`config.mk`:
```
export PLATFORM = ihp-sg13g2
export DESIGN_NAME = execute_shift_unit
export DESIGN_NICKNAME = d
export VERILOG_FILES = /design/src/rtl/execute_shift_unit_pkg.sv /design/src/rtl/execute_shift_unit_step.sv /design/src/rtl/execute_shift_unit.sv
export SDC_FILE = /design/constraint.sdc
export NUM_CORES = 1
export LEC_CHECK = 0
export ABC_AREA = 0
export BUFFER_PORTS_ARGS = -buffer_cell sg13g2_buf_4
export CORE_MARGIN = 20
export CORE_UTILIZATION = 50
export CTS_CLUSTER_DIAMETER = 200
export DETAILED_ROUTE_END_ITERATION = 7
export PLACE_DENSITY = 0.67
export SETUP_SLACK_MARGIN = 0.2
export SYNTH_ARGS = -nofsm -noshare
export SYNTH_HDL_FRONTEND = slang
export SYNTH_HIERARCHICAL = 1
export SYNTH_SLANG_ARGS = --single-unit
```
`constraint.sdc`:
```
create_clock -name iCLOCK -period 3.5 [get_ports iCLOCK]
set_input_delay 0.7 -clock iCLOCK [delete_from_list [all_inputs] [get_ports iCLOCK]]
set_output_delay 0.7 -clock iCLOCK [all_outputs]
set_load 0.01 [all_outputs]
```
`src/rtl/execute_shift_unit_pkg.sv`:
```
// Shared command codes, internal shift modes and FSM state encodings for the
// multi-cycle shift/rotate execution unit.
package execute_shift_unit_pkg;

  localparam int unsigned CMD_W = 5;

  localparam logic [CMD_W-1:0] EXE_SHIFT_BUFFER      = 5'h00;
  localparam logic [CMD_W-1:0] EXE_SHIFT_LOGICL      = 5'h01;
  localparam logic [CMD_W-1:0] EXE_SHIFT_LOGICR      = 5'h02;
  localparam logic [CMD_W-1:0] EXE_SHIFT_ALITHMETICR = 5'h03;
  localparam logic [CMD_W-1:0] EXE_SHIFT_ROTATEL     = 5'h04;
  localparam logic [CMD_W-1:0] EXE_SHIFT_ROTATER     = 5'h05;

  typedef enum logic [2:0] {
    EXE_SHIFT_MODE_BUF = 3'd0,
    EXE_SHIFT_MODE_LSL = 3'd1,
    EXE_SHIFT_MODE_LSR = 3'd2,
    EXE_SHIFT_MODE_ASR = 3'd3,
    EXE_SHIFT_MODE_ROL = 3'd4,
    EXE_SHIFT_MODE_ROR = 3'd5
  } shift_mode_e;

  typedef enum logic [1:0] {
    ST_IDLE  = 2'd0,
    ST_SHIFT = 2'd1,
    ST_OUT   = 2'd2
  } shift_state_e;

endpackage

```
`src/rtl/execute_shift_unit_step.sv`:
```
// Combinational single-step shifter: moves data by k (<= STEP_N) positions in
// the given mode and reports the last bit moved out.
module execute_shift_unit_step
  import execute_shift_unit_pkg::*;
#(
  parameter int unsigned DATA_N = 32,
  parameter int unsigned STEP_N = 8,
  parameter int unsigned K_N    = $clog2(STEP_N) + 1
) (
  input  logic [DATA_N-1:0] data,
  input  shift_mode_e       mode,
  input  logic [K_N-1:0]    k,
  output logic [DATA_N-1:0] shifted_c,
  output logic              carry_c
);

  logic [DATA_N:0]     lsl_w;
  logic [DATA_N:0]     lsr_w;
  logic [DATA_N:0]     asr_w;
  logic [2*DATA_N-1:0] dd;

  // Extra bit beside the operand catches the final bit shifted out.
  always_comb begin
    dd        = {data, data};
    lsl_w     = {1'b0, data} << k;
    lsr_w     = {data, 1'b0} >> k;
    asr_w     = $signed({data, 1'b0}) >>> k;
    shifted_c = data;
    carry_c   = 1'b0;
    case (mode)
      EXE_SHIFT_MODE_LSL: begin
        shifted_c = lsl_w[DATA_N-1:0];
        carry_c   = lsl_w[DATA_N];
      end
      EXE_SHIFT_MODE_LSR: begin
        shifted_c = lsr_w[DATA_N:1];
        carry_c   = lsr_w[0];
      end
      EXE_SHIFT_MODE_ASR: begin
        shifted_c = asr_w[DATA_N:1];
        carry_c   = asr_w[0];
      end
      EXE_SHIFT_MODE_ROL: begin
        shifted_c = DATA_N'(dd >> (DATA_N - 32'(k)));
        carry_c   = shifted_c[0];
      end
      EXE_SHIFT_MODE_ROR: begin
        shifted_c = DATA_N'(dd >> k);
        carry_c   = shifted_c[DATA_N-1];
      end
      default: ;
    endcase
    if (k == '0) carry_c = 1'b0;
  end

endmodule

```
`src/rtl/execute_shift_unit.sv`:
```
// Multi-cycle shift/rotate execution unit: shifts at most STEP_N positions per
// clock and returns data, carry and zero over a valid/busy handshake.
module execute_shift_unit
  import execute_shift_unit_pkg::*;
#(
  parameter int unsigned DATA_N = 32,
  parameter int unsigned STEP_N = 8,
  localparam int unsigned AMT_N = $clog2(DATA_N)
) (
  input  logic              iCLOCK,
  input  logic              iRESET_SYNC,
  input  logic              iFLUSH,
  input  logic              iREQ_VALID,
  output logic              oREQ_BUSY,
  input  logic [CMD_W-1:0]  iREQ_CMD,
  input  logic [DATA_N-1:0] iREQ_DATA,
  input  logic [AMT_N-1:0]  iREQ_AMT,
  output logic              oOUT_VALID,
  input  logic              iOUT_BUSY,
  output logic [DATA_N-1:0] oOUT_DATA,
  output logic              oOUT_CARRY,
  output logic              oOUT_ZERO
);

  localparam int unsigned K_N = $clog2(STEP_N) + 1;

  function automatic shift_mode_e decode_cmd(input logic [CMD_W-1:0] cmd);
    case (cmd)
      EXE_SHIFT_LOGICL:      return EXE_SHIFT_MODE_LSL;
      EXE_SHIFT_LOGICR:      return EXE_SHIFT_MODE_LSR;
      EXE_SHIFT_ALITHMETICR: return EXE_SHIFT_MODE_ASR;
      EXE_SHIFT_ROTATEL:     return EXE_SHIFT_MODE_ROL;
      EXE_SHIFT_ROTATER:     return EXE_SHIFT_MODE_ROR;
      default:               return EXE_SHIFT_MODE_BUF;
    endcase
  endfunction

  shift_state_e      state_q, state_d;
  shift_mode_e       mode_q, mode_d;
  logic [DATA_N-1:0] data_q, data_d;
  logic [AMT_N-1:0]  rem_q, rem_d;
  logic              carry_q, carry_d;
  logic              zero_q, zero_d;
  logic              busy_q, busy_d;
  logic              valid_q, valid_d;
  logic [K_N-1:0]    k_c;
  logic [DATA_N-1:0] step_data_c;
  logic              step_carry_c;
  logic              accept_c;

  execute_shift_unit_step #(
    .DATA_N (DATA_N),
    .STEP_N (STEP_N),
    .K_N    (K_N)
  ) u_step (
    .data      (data_q),
    .mode      (mode_q),
    .k         (k_c),
    .shifted_c (step_data_c),
    .carry_c   (step_carry_c)
  );

  // Next-state and datapath update; flush abandons everything but held outputs.
  always_comb begin
    state_d  = state_q;
    mode_d   = mode_q;
    data_d   = data_q;
    rem_d    = rem_q;
    carry_d  = carry_q;
    zero_d   = zero_q;
    k_c      = (32'(rem_q) >= STEP_N) ? K_N'(STEP_N) : K_N'(rem_q);
    accept_c = iREQ_VALID & ~busy_q & ~iFLUSH;
    if (iFLUSH) begin
      state_d = ST_IDLE;
      rem_d   = '0;
    end else begin
      case (state_q)
        ST_IDLE: begin
          if (accept_c) begin
            mode_d  = decode_cmd(iREQ_CMD);
            data_d  = iREQ_DATA;
            rem_d   = iREQ_AMT;
            carry_d = 1'b0;
            if (mode_d == EXE_SHIFT_MODE_BUF || iREQ_AMT == '0) begin
              state_d = ST_OUT;
              rem_d   = '0;
              zero_d  = (iREQ_DATA == '0);
            end else begin
              state_d = ST_SHIFT;
            end
          end
        end
        ST_SHIFT: begin
          data_d  = step_data_c;
          carry_d = step_carry_c;
          rem_d   = rem_q - AMT_N'(k_c);
          if (rem_d == '0) begin
            state_d = ST_OUT;
            zero_d  = (step_data_c == '0);
          end
        end
        ST_OUT: begin
          if (!iOUT_BUSY) state_d = ST_IDLE;
        end
        default: state_d = ST_IDLE;
      endcase
    end
    busy_d  = (state_d != ST_IDLE);
    valid_d = (state_d == ST_OUT);
  end

  always_ff @(posedge iCLOCK) begin
    if (iRESET_SYNC) begin
      state_q <= ST_IDLE;
      mode_q  <= EXE_SHIFT_MODE_BUF;
      data_q  <= '0;
      rem_q   <= '0;
      carry_q <= 1'b0;
      zero_q  <= 1'b0;
      busy_q  <= 1'b0;
      valid_q <= 1'b0;
    end else begin
      state_q <= state_d;
      mode_q  <= mode_d;
      data_q  <= data_d;
      rem_q   <= rem_d;
      carry_q <= carry_d;
      zero_q  <= zero_d;
      busy_q  <= busy_d;
      valid_q <= valid_d;
    end
  end

  assign oREQ_BUSY  = busy_q;
  assign oOUT_VALID = valid_q;
  assign oOUT_DATA  = data_q;
  assign oOUT_CARRY = carry_q;
  assign oOUT_ZERO  = zero_q;

endmodule

```
; ---- Word-level counts from Yosys, hierarchy flattened
; Cells that the tools add are included.
[totals]
out_inout_bits = 36
ff_bits = 46
memories = 0
mem_bits_rw = 0
input_bits = 47
latch_bits = 0
wordCells = 76
mem_bits_ro = 0
[classes]
mul = 0
add_sub_neg = 2
n_reduce_logical = 15
muxes = 25
eq_ne = 16
shift = 5
n_div = 0
bitwise = 4
magnitude_cmp = 1
[op_table]
columns = operator, n
row1 = 32-bit case mux with 5 select lines, 1
row2 = 32-bit logical NOT, 2
row3 = 32-bit case mux with 2 select lines, 1
row4 = 64-bit by 32-bit right shift with 32-bit output, 1
row5 = 64-bit by 4-bit right shift with 32-bit output, 1
row6 = 32-bit by 4-bit << shifter with 33-bit output, 1
row7 = 33-bit by 4-bit right shift with 33-bit output, 1
row8 = 33-bit by 4-bit >>> shifter with 33-bit output, 1
row9 = 32-bit 2-to-1 mux, 1
row10 = 3-bit case mux with 5 select lines, 1
row11 = 5-bit by 2-bit == test with 1-bit output (second input constant), 2
row12 = 5-bit by 3-bit == test with 1-bit output (second input constant), 2
row13 = 5-bit logical NOT, 2
row14 = 2-bit 2-to-1 mux, 5
row15 = 5-bit 2-to-1 mux, 2
row16 = 5-bit case mux with 2 select lines, 1
row17 = 3-bit 2-to-1 mux, 3
row18 = 6-bit by 4-bit subtractor with 7-bit output (first input constant), 1
row19 = 3-bit by 2-bit == test with 1-bit output (second input constant), 2
row20 = 3-bit == test (second input constant), 2
row21 = 2-bit inequality test (second input constant), 3
row22 = 2-bit case mux with 3 select lines, 1
row23 = 3-bit AND reduction, 2
row24 = 5-bit by 1-bit == test with 1-bit output (second input constant), 1
row25 = 19 further kinds, 28

; ---- Longest topological paths before layout
; Gate-level depths: netlist of run 1.
[depth]
word_depth = 13
mapped_depth = 18
mapped_depth_nobuf = 14

; ---- Hierarchy
; Netlist of run 1, hierarchy kept.
[modules_own_cells]
columns = mod, cells_each, n_inst, area_per_inst_um2, seq_area_each_um2
row1 = execute_shift_unit_step, 676, 1, 8733.1, 0.0
row2 = execute_shift_unit, 281, 1, 4882.3, 2204.5

; ---- Worst setup path before layout of run 1
; OpenSTA, ideal clock, no wires.
[synth_path]
kind = reg2reg
startpoint = reg rem_q[4]
endpoint = reg zero_q (netlist: oOUT_ZERO)
setup_time_ps = 139
stages_incl_launch_ff = 17
required_time_ps = 3361
synth_period_minus_slack_ps = 2139
arrival_ps = 2000
n_path_buf = 3
setup_slack_ps = 1361
path_cell_list = dfrbpq_1 nor2_1 and2_1 buf_8 buf_8 buf_8 mux4_1 mux2_1 a221oi_1 inv_1 a221oi_1 o21ai_1 nor4_1 nand4_1 nor4_1 a21oi_1 a221oi_1
[synth_between]
elab_chain_cells = 8
word_cells_on_any_way = 16
classes_between = 2 x add/sub / 1 x order compare / 1 x eq/ne / 5 x shift / 4 x mux / 3 x reduce/logical
[synth_lines]
columns = item, line
row1 = start: declaration, execute_shift_unit.sv:41  ; logic [AMT_N-1:0] rem_q, rem_d;
row2 = start signal: assignment, execute_shift_unit.sv:126  ; rem_q <= rem_d;
row3 = 5-bit by 4-bit greater-or-equal comparator with 1-bit output *, execute_shift_unit.sv:71  ; k_c = (32'(rem_q) >= STEP_N) ? K_N'(STEP_N) : K_N'(rem_q);
row4 = 4-bit 2-to-1 mux *, execute_shift_unit.sv:71
row5 = net k_c[1], execute_shift_unit.sv:46  ; logic [K_N-1:0] k_c;
row6 = 6-bit by 4-bit subtractor with 7-bit output, execute_shift_unit_step.sv:44  ; shifted_c = DATA_N'(dd >> (DATA_N - 32'(k)));
row7 = 64-bit by 32-bit right shift with 32-bit output, execute_shift_unit_step.sv:44
row8 = 32-bit case mux with 5 select lines *, execute_shift_unit_step.sv:30  ; case (mode)
row9 = net step_data_c[27], execute_shift_unit.sv:47  ; logic [DATA_N-1:0] step_data_c;
row10 = 32-bit logical NOT *, execute_shift_unit.sv:99  ; zero_d = (step_data_c == '0);
row11 = 1-bit 2-to-1 mux *, execute_shift_unit.sv:97  ; if (rem_d == '0) begin
row12 = 1-bit case mux with 2 select lines *, execute_shift_unit.sv:77  ; case (state_q)
row13 = end signal: assignment, execute_shift_unit.sv:128  ; zero_q <= zero_d;
row14 = end: declaration, execute_shift_unit.sv:43  ; logic zero_q, zero_d;
; The timed path passes the listed nets; every way through them passes the cells marked *. The select of a mux whose other input is x is not followed.
; A chain may end at the register's enable or synchronous reset.

; ---- Worst setup path after layout of run 1
; Ends and elaborated chain as after synthesis.

==> flow_metrics.py, run 1 <==
metrics = {
    "route": {
        "vias": 8582,
        "wl_per_cell_um": 38.0,
        "via_per_inst": 7.69,
        "drt_iter0_drc": 867,
        "drt_wl_total_mm": 42.4,
        "dr.pass1.iters": 5,
        "ant_nets": 0,
        "drc": 0,
    },
    "global_route": {
        "grt_max_degree": 9,
        "grt_first_pass_wirelength_mm": 62.2,
        "antenna_found_initial": 0,
        "grt_remaining_overflow": 0,
        "globalRouteTotalUtil": 0.131,
        "first_global_vias": 8305,
    },
    "cells_and_area": {
        "most-common-layout-cells": "140 x mux2_1, 132 x buf_1, 126 x nor2_1, 83 x buf_4, 70 x nand2_1",
        "mostFrequentLayoutCell": "mux2_1",
        "n_fill_cell": 1495,
        "area_growth_pct": 11.4,
        "antenna_cells": 0,
        "final_net_count": 1162,
        "drive_gt1_frac": 0.129,
    },
    "status": {
        "status": "completed",
    },
    "clock_tree": {
        "cts_buffers": 9,
        "cts_sinks": 45,
        "clk_latency_ns": 0.18,
        "cts_tree": "built",
        "htree_levels": 3,
        "root_buffer": "buf_8",
        "cts.clk_slew.worst_paths_ns": 0.03,
        "post_cts.repair.setup_buffers": 0,
        "clk_path_buf_depth": 2,
    },
    "sta": {
        "setup-violations-final": 0,
        "max_freq_ghz": 0.316,
        "fin_ws_ns": 0.338,
        "drv_fanout": 0,
        "finalHoldViolations": 0,
        "setup_tns_ns": 0,
        "fin_crit_sh": 0.903,
        "slew_headroom": 0.814,
        "rsz0062_at_grt": "no",
        "period_needed_ns": 3.16,
        "clock_skew_ns": 0.00122,
        "tightest_slew_ns": 0.467,
        "drv_slew": 0,
    },
    "worst_setup_path": {
        "worstPathRequired_ns": 3.54,
        "cp-end-kind": "register",
        "cp_max_fo": 8,
        "arrival_ns": 3.20,
        "crit_type": "register to register",
        "worst-r2r-cell-count": 15,
        "startpoint_type": "register",
    },
    "pwr": {
        "powerDensity_nw_per_um2": 103,
        "peakVddDrop_v": 0.00179,
        "p_sw_frac": 0.276,
        "power_frac_clock": 0.210,
        "internal_power_mw": 1.13,
        "p_leak_nw": 755,
        "combPwrFrac": 0.302,
        "p_seq_frac": 0.488,
        "p_switching_uw": 433,
    },
    "logic_synthesis": {
        "ys_types": 36,
        "netlist_area_sq_um": 13600,
        "synth_top_area_cell": "mux2_1",
        "synth_top_area_share": 0.187,
        "synthTopCellsByArea": "mux2_1 19%, dfrbpq_1 16%, mux4_1 14%, nor2_1 6.7%, o21ai_1 4.2%",
        "ys_ff_latch": 45,
        "syn_inst": 957,
        "postSynth.topFlopCell": "dfrbpq_1",
        "yosysWarnings": 4,
        "yosysSeqAreaShare": 0.162,
        "syn_area_per_cell_sq_um": 14.2,
    },
    "placement": {
        "io_buffers": 82,
        "dp_slack_ns": 0.426,
        "dp_hpwl_mm": 35.5,
        "place.gp.congestion": 0.648,
    },
    "hold_path": {
        "min_path_cells": 2,
        "hold_class": "register to register",
    },
    "floorplan": {
        "fp.dieH_um": 205,
        "start_util": 0.521,
        "core_sq_um": 26100,
        "rows": 42,
        "io_pins": 83,
        "taps": 0,
        "dieArea_sq_um": 42000,
        "die_w_um": 205,
    },
    "run": {
        "maxCapViolations": 0,
    },
}
## what timing repair did
item                                    CTS  global route
hold buffers                              0             0
endpoints found under the setup margin    0             1
gates resized for setup                   0             2
## kinds of logic (layout without fill, tap and decap cells)
logic type,after synthesis,in the layout,synth area share
DFF,45,45,0.162
other,1,45,0.000533
buffers and inverters,139,254,0.0998
and+or+nand+nor,368,368,0.247
muxes,190,190,0.326
AOI/OAI and AO/OA,214,214,0.165
## routing by layer
metal	routed length [um]	vias up	share of wire	track usage
Metal5	598	-	0.014	0.00481
Metal4	4470	34	0.11	0.0104
Metal3	19100	615	0.45	0.211
Metal2	18300	4050	0.43	0.311
Metal1	-	3883	-	-
## worst max-delay path, cell delays in order, from the launching register on
cell and delay [ns]:
dfrbpq_1 0.21, nor2_1 0.15, and2_1 0.31, buf_2 0.22, buf_1 0.30, mux2_1 0.25, mux2_1 0.14, mux2_1 0.17
mux2_1 0.15, a22oi_1 0.10, nand4_1 0.28, nor4_1 0.17, nand4_1 0.16, nor4_1 0.21, a21oi_1 0.07, a221oi_1 0.12
## synthesized netlist by cell type (14+ instances only)
| cell type | number |
|---|---|
| mux2_1 | 140 |
| dfrbpq_1 | 45 |
| a21o_1 | 16 |
| and2_1 | 17 |
| nand3_1 | 24 |
| mux4_1 | 50 |
| nor3_2 | 31 |
| buf_1 | 60 |
| a21oi_1 | 61 |
| a221oi_1 | 29 |
| nand2b_1 | 16 |
| nor4_1 | 19 |
| buf_2 | 31 |
| nor2_1 | 126 |
| nand2_1 | 70 |
| o21ai_1 | 63 |
| a22oi_1 | 44 |
| inv_1 | 19 |
| nor3_1 | 14 |
| buf_4 | 16 |
## stage by stage
step                      area [sq um]  std cells   util  hold slack (ns)  total power, mW
after CTS                        15200       1116  0.580            0.320             1.56
after global placement           14900       1104  0.571            0.312             1.23
after floorplan                  13900       1001      -            0.272             1.05
final                            15200       1116  0.580            0.319             1.57
after global routing             15200       1116  0.580            0.340             1.62
after detailed placement         14900       1104  0.571            0.312             1.23
## worst paths after layout
| kind | startpoint | end | slack, ns |
|---|---|---|---|
| worst min register to register | rem_q[0] | rem_q[0] | 0.32 |
| worst min-delay path | rem_q[0] | rem_q[0] | 0.32 |
| worst max-delay path | rem_q[4] | oOUT_ZERO | 0.34 |
| worst max register to register | rem_q[4] | oOUT_ZERO | 0.34 |
## power by group through the flow
stage	clock network (mW)	logic, mW	registers (mW)
floorplan	0	0.299	0.753
global placement	0	0.458	0.771
detailed placement	0	0.458	0.771
CTS	0.334	0.460	0.765
global route	0.353	0.500	0.768
finish	0.329	0.473	0.765
## state kept, by name (all words and copies together), names as in the netlist
| signal | flops |
|---|---|
| mode_q | 3 |
| rem_q | 5 |
| oREQ_BUSY | 1 |
| oOUT_VALID | 1 |
| oOUT_ZERO | 1 |
| oOUT_DATA | 32 |
| state_q | 1 |
| oOUT_CARRY | 1 |
## layout make-up
type | instances | area (sq um) | area share
Clock buffer | 9 | 212 | 0.0140
Timing Repair Buffer | 223 | 2250 | 0.148
Sequential cell | 45 | 2200 | 0.145
Clock inverter | 3 | 16.3 | 0.00108
Tie cell | 45 | 327 | 0.0215
Multi-Input combinational cell | 772 | 10100 | 0.663
Inverter | 19 | 103 | 0.00682
No activity file was read; power rests on OpenSTA's default activity.
==> run 2: changes to the inputs <==
- RECOVER_POWER: default -> 25
==> flow_metrics.py, run 2 (synthesis results as in run 1) <==
metrics = {
    "pwr": {
        "peakVddDrop_v": 0.00180,
        "power_frac_clock": 0.211,
        "powerDensity_nw_per_um2": 103,
        "p_leak_nw": 754,
        "internal_power_mw": 1.13,
        "p_sw_frac": 0.277,
        "power_mw": 1.56,
        "combPwrFrac": 0.300,
        "p_switching_uw": 432,
        "p_seq_frac": 0.489,
    },
    "worst_setup_path": {
        "cp_max_fo": 8,
        "arrival_ns": 3.20,
        "crit_type": "register to register",
        "startpoint_type": "register",
        "r2r_setup_slack_ns": 0.34,
        "cp-end-kind": "register",
        "worstPathRequired_ns": 3.53,
    },
    "route": {
        "ant_nets": 0,
        "wl_per_cell_um": 38.1,
        "vias": 8564,
        "drt_iter0_drc": 855,
        "routed-wl-metal4_mm": 4.21,
        "route.metal3.wl_mm": 19.0,
        "drt_wl_total_mm": 42.5,
        "wl_metal2_mm": 18.6,
        "drc": 0,
        "via_per_inst": 7.67,
        "dr.pass1.iters": 5,
    },
    "cells_and_area": {
        "mostFrequentLayoutCell": "mux2_1",
        "final_net_count": 1162,
        "most-common-layout-cells": "140 x mux2_1, 138 x buf_1, 126 x nor2_1, 70 x nand2_1, 65 x buf_4",
        "n_fill_cell": 1503,
        "drive_gt1_frac": 0.111,
        "area_growth_pct": 11.0,
        "antenna_cells": 0,
        "largest_reg_flops": 32,
    },
    "floorplan": {
        "fp.dieH_um": 205,
        "rows": 42,
        "taps": 0,
        "start_util": 0.521,
        "dieArea_sq_um": 42000,
        "core_sq_um": 26100,
        "die_w_um": 205,
        "io_pins": 83,
    },
    "global_route": {
        "globalRouteTotalUtil": 0.131,
        "first_global_vias": 8305,
        "grt_remaining_overflow": 0,
        "grt_max_degree": 9,
        "antenna_found_initial": 0,
        "grt_first_pass_wirelength_mm": 62.2,
    },
    "placement": {
        "io_buffers": 82,
        "dp_hpwl_mm": 35.5,
        "place.gp.congestion": 0.648,
    },
    "clock_tree": {
        "cts.clk_slew.worst_paths_ns": 0.03,
        "post_cts_resized": 0,
        "cts_buffers": 9,
        "hold_buffers": 0,
        "htree_levels": 3,
        "post_cts.repair.setup_buffers": 0,
        "cts_sinks": 45,
        "root_buffer": "buf_8",
        "clk_latency_ns": 0.18,
        "clk_path_buf_depth": 2,
        "cts_tree": "built",
    },
    "sta": {
        "setup_tns_ns": 0,
        "fin_crit_sh": 0.903,
        "finalHoldViolations": 0,
        "drv_fanout": 0,
        "drv_slew": 0,
        "tightest_slew_ns": 0.471,
        "slew_headroom": 0.812,
        "period_needed_ns": 3.16,
        "max_freq_ghz": 0.316,
        "clock_skew_ns": 0.00158,
        "rsz0062_at_grt": "no",
        "setup-violations-final": 0,
    },
    "status": {
        "status": "completed",
    },
    "run": {
        "maxCapViolations": 0,
    },
    "hold_path": {
        "hold_class": "register to register",
    },
}
[run 2: cell type report]
cell class                 instances  area, sq um  area share
clock inverter                     3         16.3     0.00108
clock buffer                       9          212      0.0141
sequential                        45         2200       0.146
timing repair buffer             223         2210       0.146
inverter                          19          103     0.00685
multi-input combinational        772        10000       0.664
tie                               45          327      0.0216
[run 2: worst paths after layout]
| check | from | to | cells past startpoint |
|---|---|---|---|
| worst max-delay path | rem_q[4] | oOUT_ZERO | 15 |
| worst min-delay path | oOUT_CARRY | oOUT_CARRY | 2 |
| worst max register to register | rem_q[4] | oOUT_ZERO | 15 |
| worst min register to register | oOUT_CARRY | oOUT_CARRY | 2 |
[run 2: per-layer routing]
| metal | global-route usage | vias up | part of all wire |
|---|---|---|---|
| Metal5 | 0.00481 | - | 0.018 |
| Metal4 | 0.0104 | 56 | 0.099 |
| Metal3 | 0.211 | 595 | 0.45 |
| Metal2 | 0.311 | 4028 | 0.44 |
| Metal1 | - | 3885 | - |
[run 2: metrics by stage]
stage               setup WS, ns  utilization  instances  cell area, sq um  hold slack, ns
floorplan                   1.36            -       1001             13900           0.272
global placement           0.494        0.571       1104             14900           0.312
global route               0.250        0.578       1116             15100           0.337
detailed placement         0.426        0.571       1104             14900           0.312
finish                     0.338        0.578       1116             15100           0.314
CTS                        0.397        0.580       1116             15200           0.320
[run 2: critical path, stage by stage (launching register included)]
cell and delay, ns:
dfrbpq_1 0.21, nor2_1 0.15, and2_1 0.32, buf_1 0.25, buf_1 0.22, mux2_1 0.22, mux2_1 0.16, mux2_1 0.17
mux2_1 0.15, a221oi_1 0.17, o21ai_1 0.21, nor4_1 0.21, nand4_1 0.17, nor4_1 0.20, a21oi_1 0.07, a221oi_1 0.12
[run 2: power groups by stage]
| stage | logic [mW] | clock network [mW] | registers, mW |
|---|---|---|---|
| CTS | 0.460 | 0.334 | 0.765 |
| detailed placement | 0.458 | 0 | 0.771 |
| floorplan | 0.299 | 0 | 0.753 |
| finish | 0.469 | 0.330 | 0.764 |
| global route | 0.496 | 0.353 | 0.767 |
| global placement | 0.458 | 0 | 0.771 |
==> run 3: changes to the inputs <==
- PLACE_DENSITY: 0.67 -> 0.68
==> flow_metrics.py, run 3 (synthesis results as in run 1) <==
metrics = {
    "cells_and_area": {
        "largest_reg_flops": 32,
        "final_net_count": 1160,
        "antenna_cells": 0,
        "area_growth_pct": 10.7,
        "mostFrequentLayoutCell": "mux2_1",
        "drive_gt1_frac": 0.112,
        "most-common-layout-cells": "140 x mux2_1, 137 x buf_1, 126 x nor2_1, 70 x nand2_1",
    },
    "sta": {
        "period_needed_ns": 3.03,
        "rsz0062_at_grt": "no",
        "clock_skew_ns": 0.00427,
        "fin_crit_sh": 0.866,
        "setup_tns_ns": 0,
        "drv_slew": 0,
        "tightest_slew_ns": 0.514,
        "max_freq_ghz": 0.330,
        "drv_fanout": 0,
        "setup-violations-final": 0,
        "slew_headroom": 0.795,
        "finalHoldViolations": 0,
    },
    "hold_path": {
        "hold_class": "register to register",
    },
    "global_route": {
        "antenna_found_initial": 0,
        "grt_first_pass_wirelength_mm": 60.9,
        "grt_remaining_overflow": 0,
        "first_global_vias": 8276,
        "grt_max_degree": 9,
        "globalRouteTotalUtil": 0.128,
    },
    "worst_setup_path": {
        "cp_max_fo": 8,
        "worstPathRequired_ns": 3.54,
        "startpoint_type": "register",
        "crit_type": "register to register",
        "cp-end-kind": "register",
        "arrival_ns": 3.07,
        "r2r_setup_slack_ns": 0.47,
    },
    "run": {
        "maxCapViolations": 0,
    },
    "floorplan": {
        "rows": 42,
        "die_w_um": 205,
        "io_pins": 83,
        "start_util": 0.521,
        "taps": 0,
        "core_sq_um": 26100,
        "dieArea_sq_um": 42000,
        "fp.dieH_um": 205,
    },
    "placement": {
        "io_buffers": 82,
        "place.gp.congestion": 0.632,
        "dp_hpwl_mm": 34.7,
    },
    "route": {
        "drc": 0,
        "drt_iter0_drc": 864,
        "via_per_inst": 7.62,
        "ant_nets": 0,
        "dr.pass1.iters": 5,
        "wl_per_cell_um": 37.5,
        "drt_wl_total_mm": 41.7,
        "vias": 8490,
    },
    "clock_tree": {
        "post_cts.repair.setup_buffers": 0,
        "clk_path_buf_depth": 2,
        "cts_sinks": 45,
        "hold_buffers": 0,
        "htree_levels": 3,
        "cts.clk_slew.worst_paths_ns": 0.03,
        "clk_latency_ns": 0.18,
        "cts_tree": "built",
        "cts_buffers": 9,
        "root_buffer": "buf_8",
        "post_cts_resized": 0,
    },
    "pwr": {
        "peakVddDrop_v": 0.00249,
        "powerDensity_nw_per_um2": 104,
        "power_mw": 1.56,
        "p_leak_nw": 763,
    },
    "status": {
        "status": "completed",
    },
}
run 3: power by group:
part,switching (mW),total (mW),internal [mW]
clock network,0.141,0.333,0.192
logic,0.263,0.469,0.206
registers,0.0305,0.762,0.731
run 3: worst max-delay path: stages (launching register included):
cell,delay [ns]
dfrbpq_1,0.21
nor2_1,0.13
and2_2,0.23
buf_2,0.17
buf_1,0.21
buf_1,0.21
mux2_1,0.22
mux2_1,0.19
mux2_1,0.14
mux2_1,0.14
and2_1,0.08
a21oi_1,0.07
o21ai_1,0.14
nor4_1,0.22
nand4_1,0.17
nor4_1,0.18
a21oi_1,0.07
a221oi_1,0.12
run 3: layout make-up:
cell class                 count  area (sq um)
fill                        1490         11100
multi-input combinational    772         10000
sequential                    45          2200
timing repair buffer         221          2160
tie                           45           327
clock buffer                   9           212
inverter                      19           103
clock inverter                 3          16.3
run 3: metal layers:
layer | track usage | wire [um]
Metal5 | 0 | 259
Metal3 | 0.211 | 19100
Metal2 | 0.299 | 18600
Metal4 | 0.0115 | 3830
run 3: stage by stage:
stage | instance area (sq um) | utilization | setup WS [ns] | instances | hold slack, ns
2_1_floorplan | 13900 | - | 1.36 | 1001 | 0.272
3_3_place_gp | 14900 | 0.570 | 0.439 | 1102 | 0.306
3_5_place_dp | 14900 | 0.570 | 0.367 | 1102 | 0.301
4_1_cts | 15100 | 0.579 | 0.350 | 1114 | 0.309
5_1_grt | 15100 | 0.577 | 0.214 | 1114 | 0.322
6_report | 15100 | 0.577 | 0.468 | 1114 | 0.307
run 3: path summary, 6_finish.rpt:
path / from / end / cells past startpoint
max: rem_q[4] / oOUT_ZERO / 17
min: oOUT_CARRY / oOUT_CARRY / 2
max reg2reg: rem_q[4] / oOUT_ZERO / 17
min reg2reg: oOUT_CARRY / oOUT_CARRY / 2
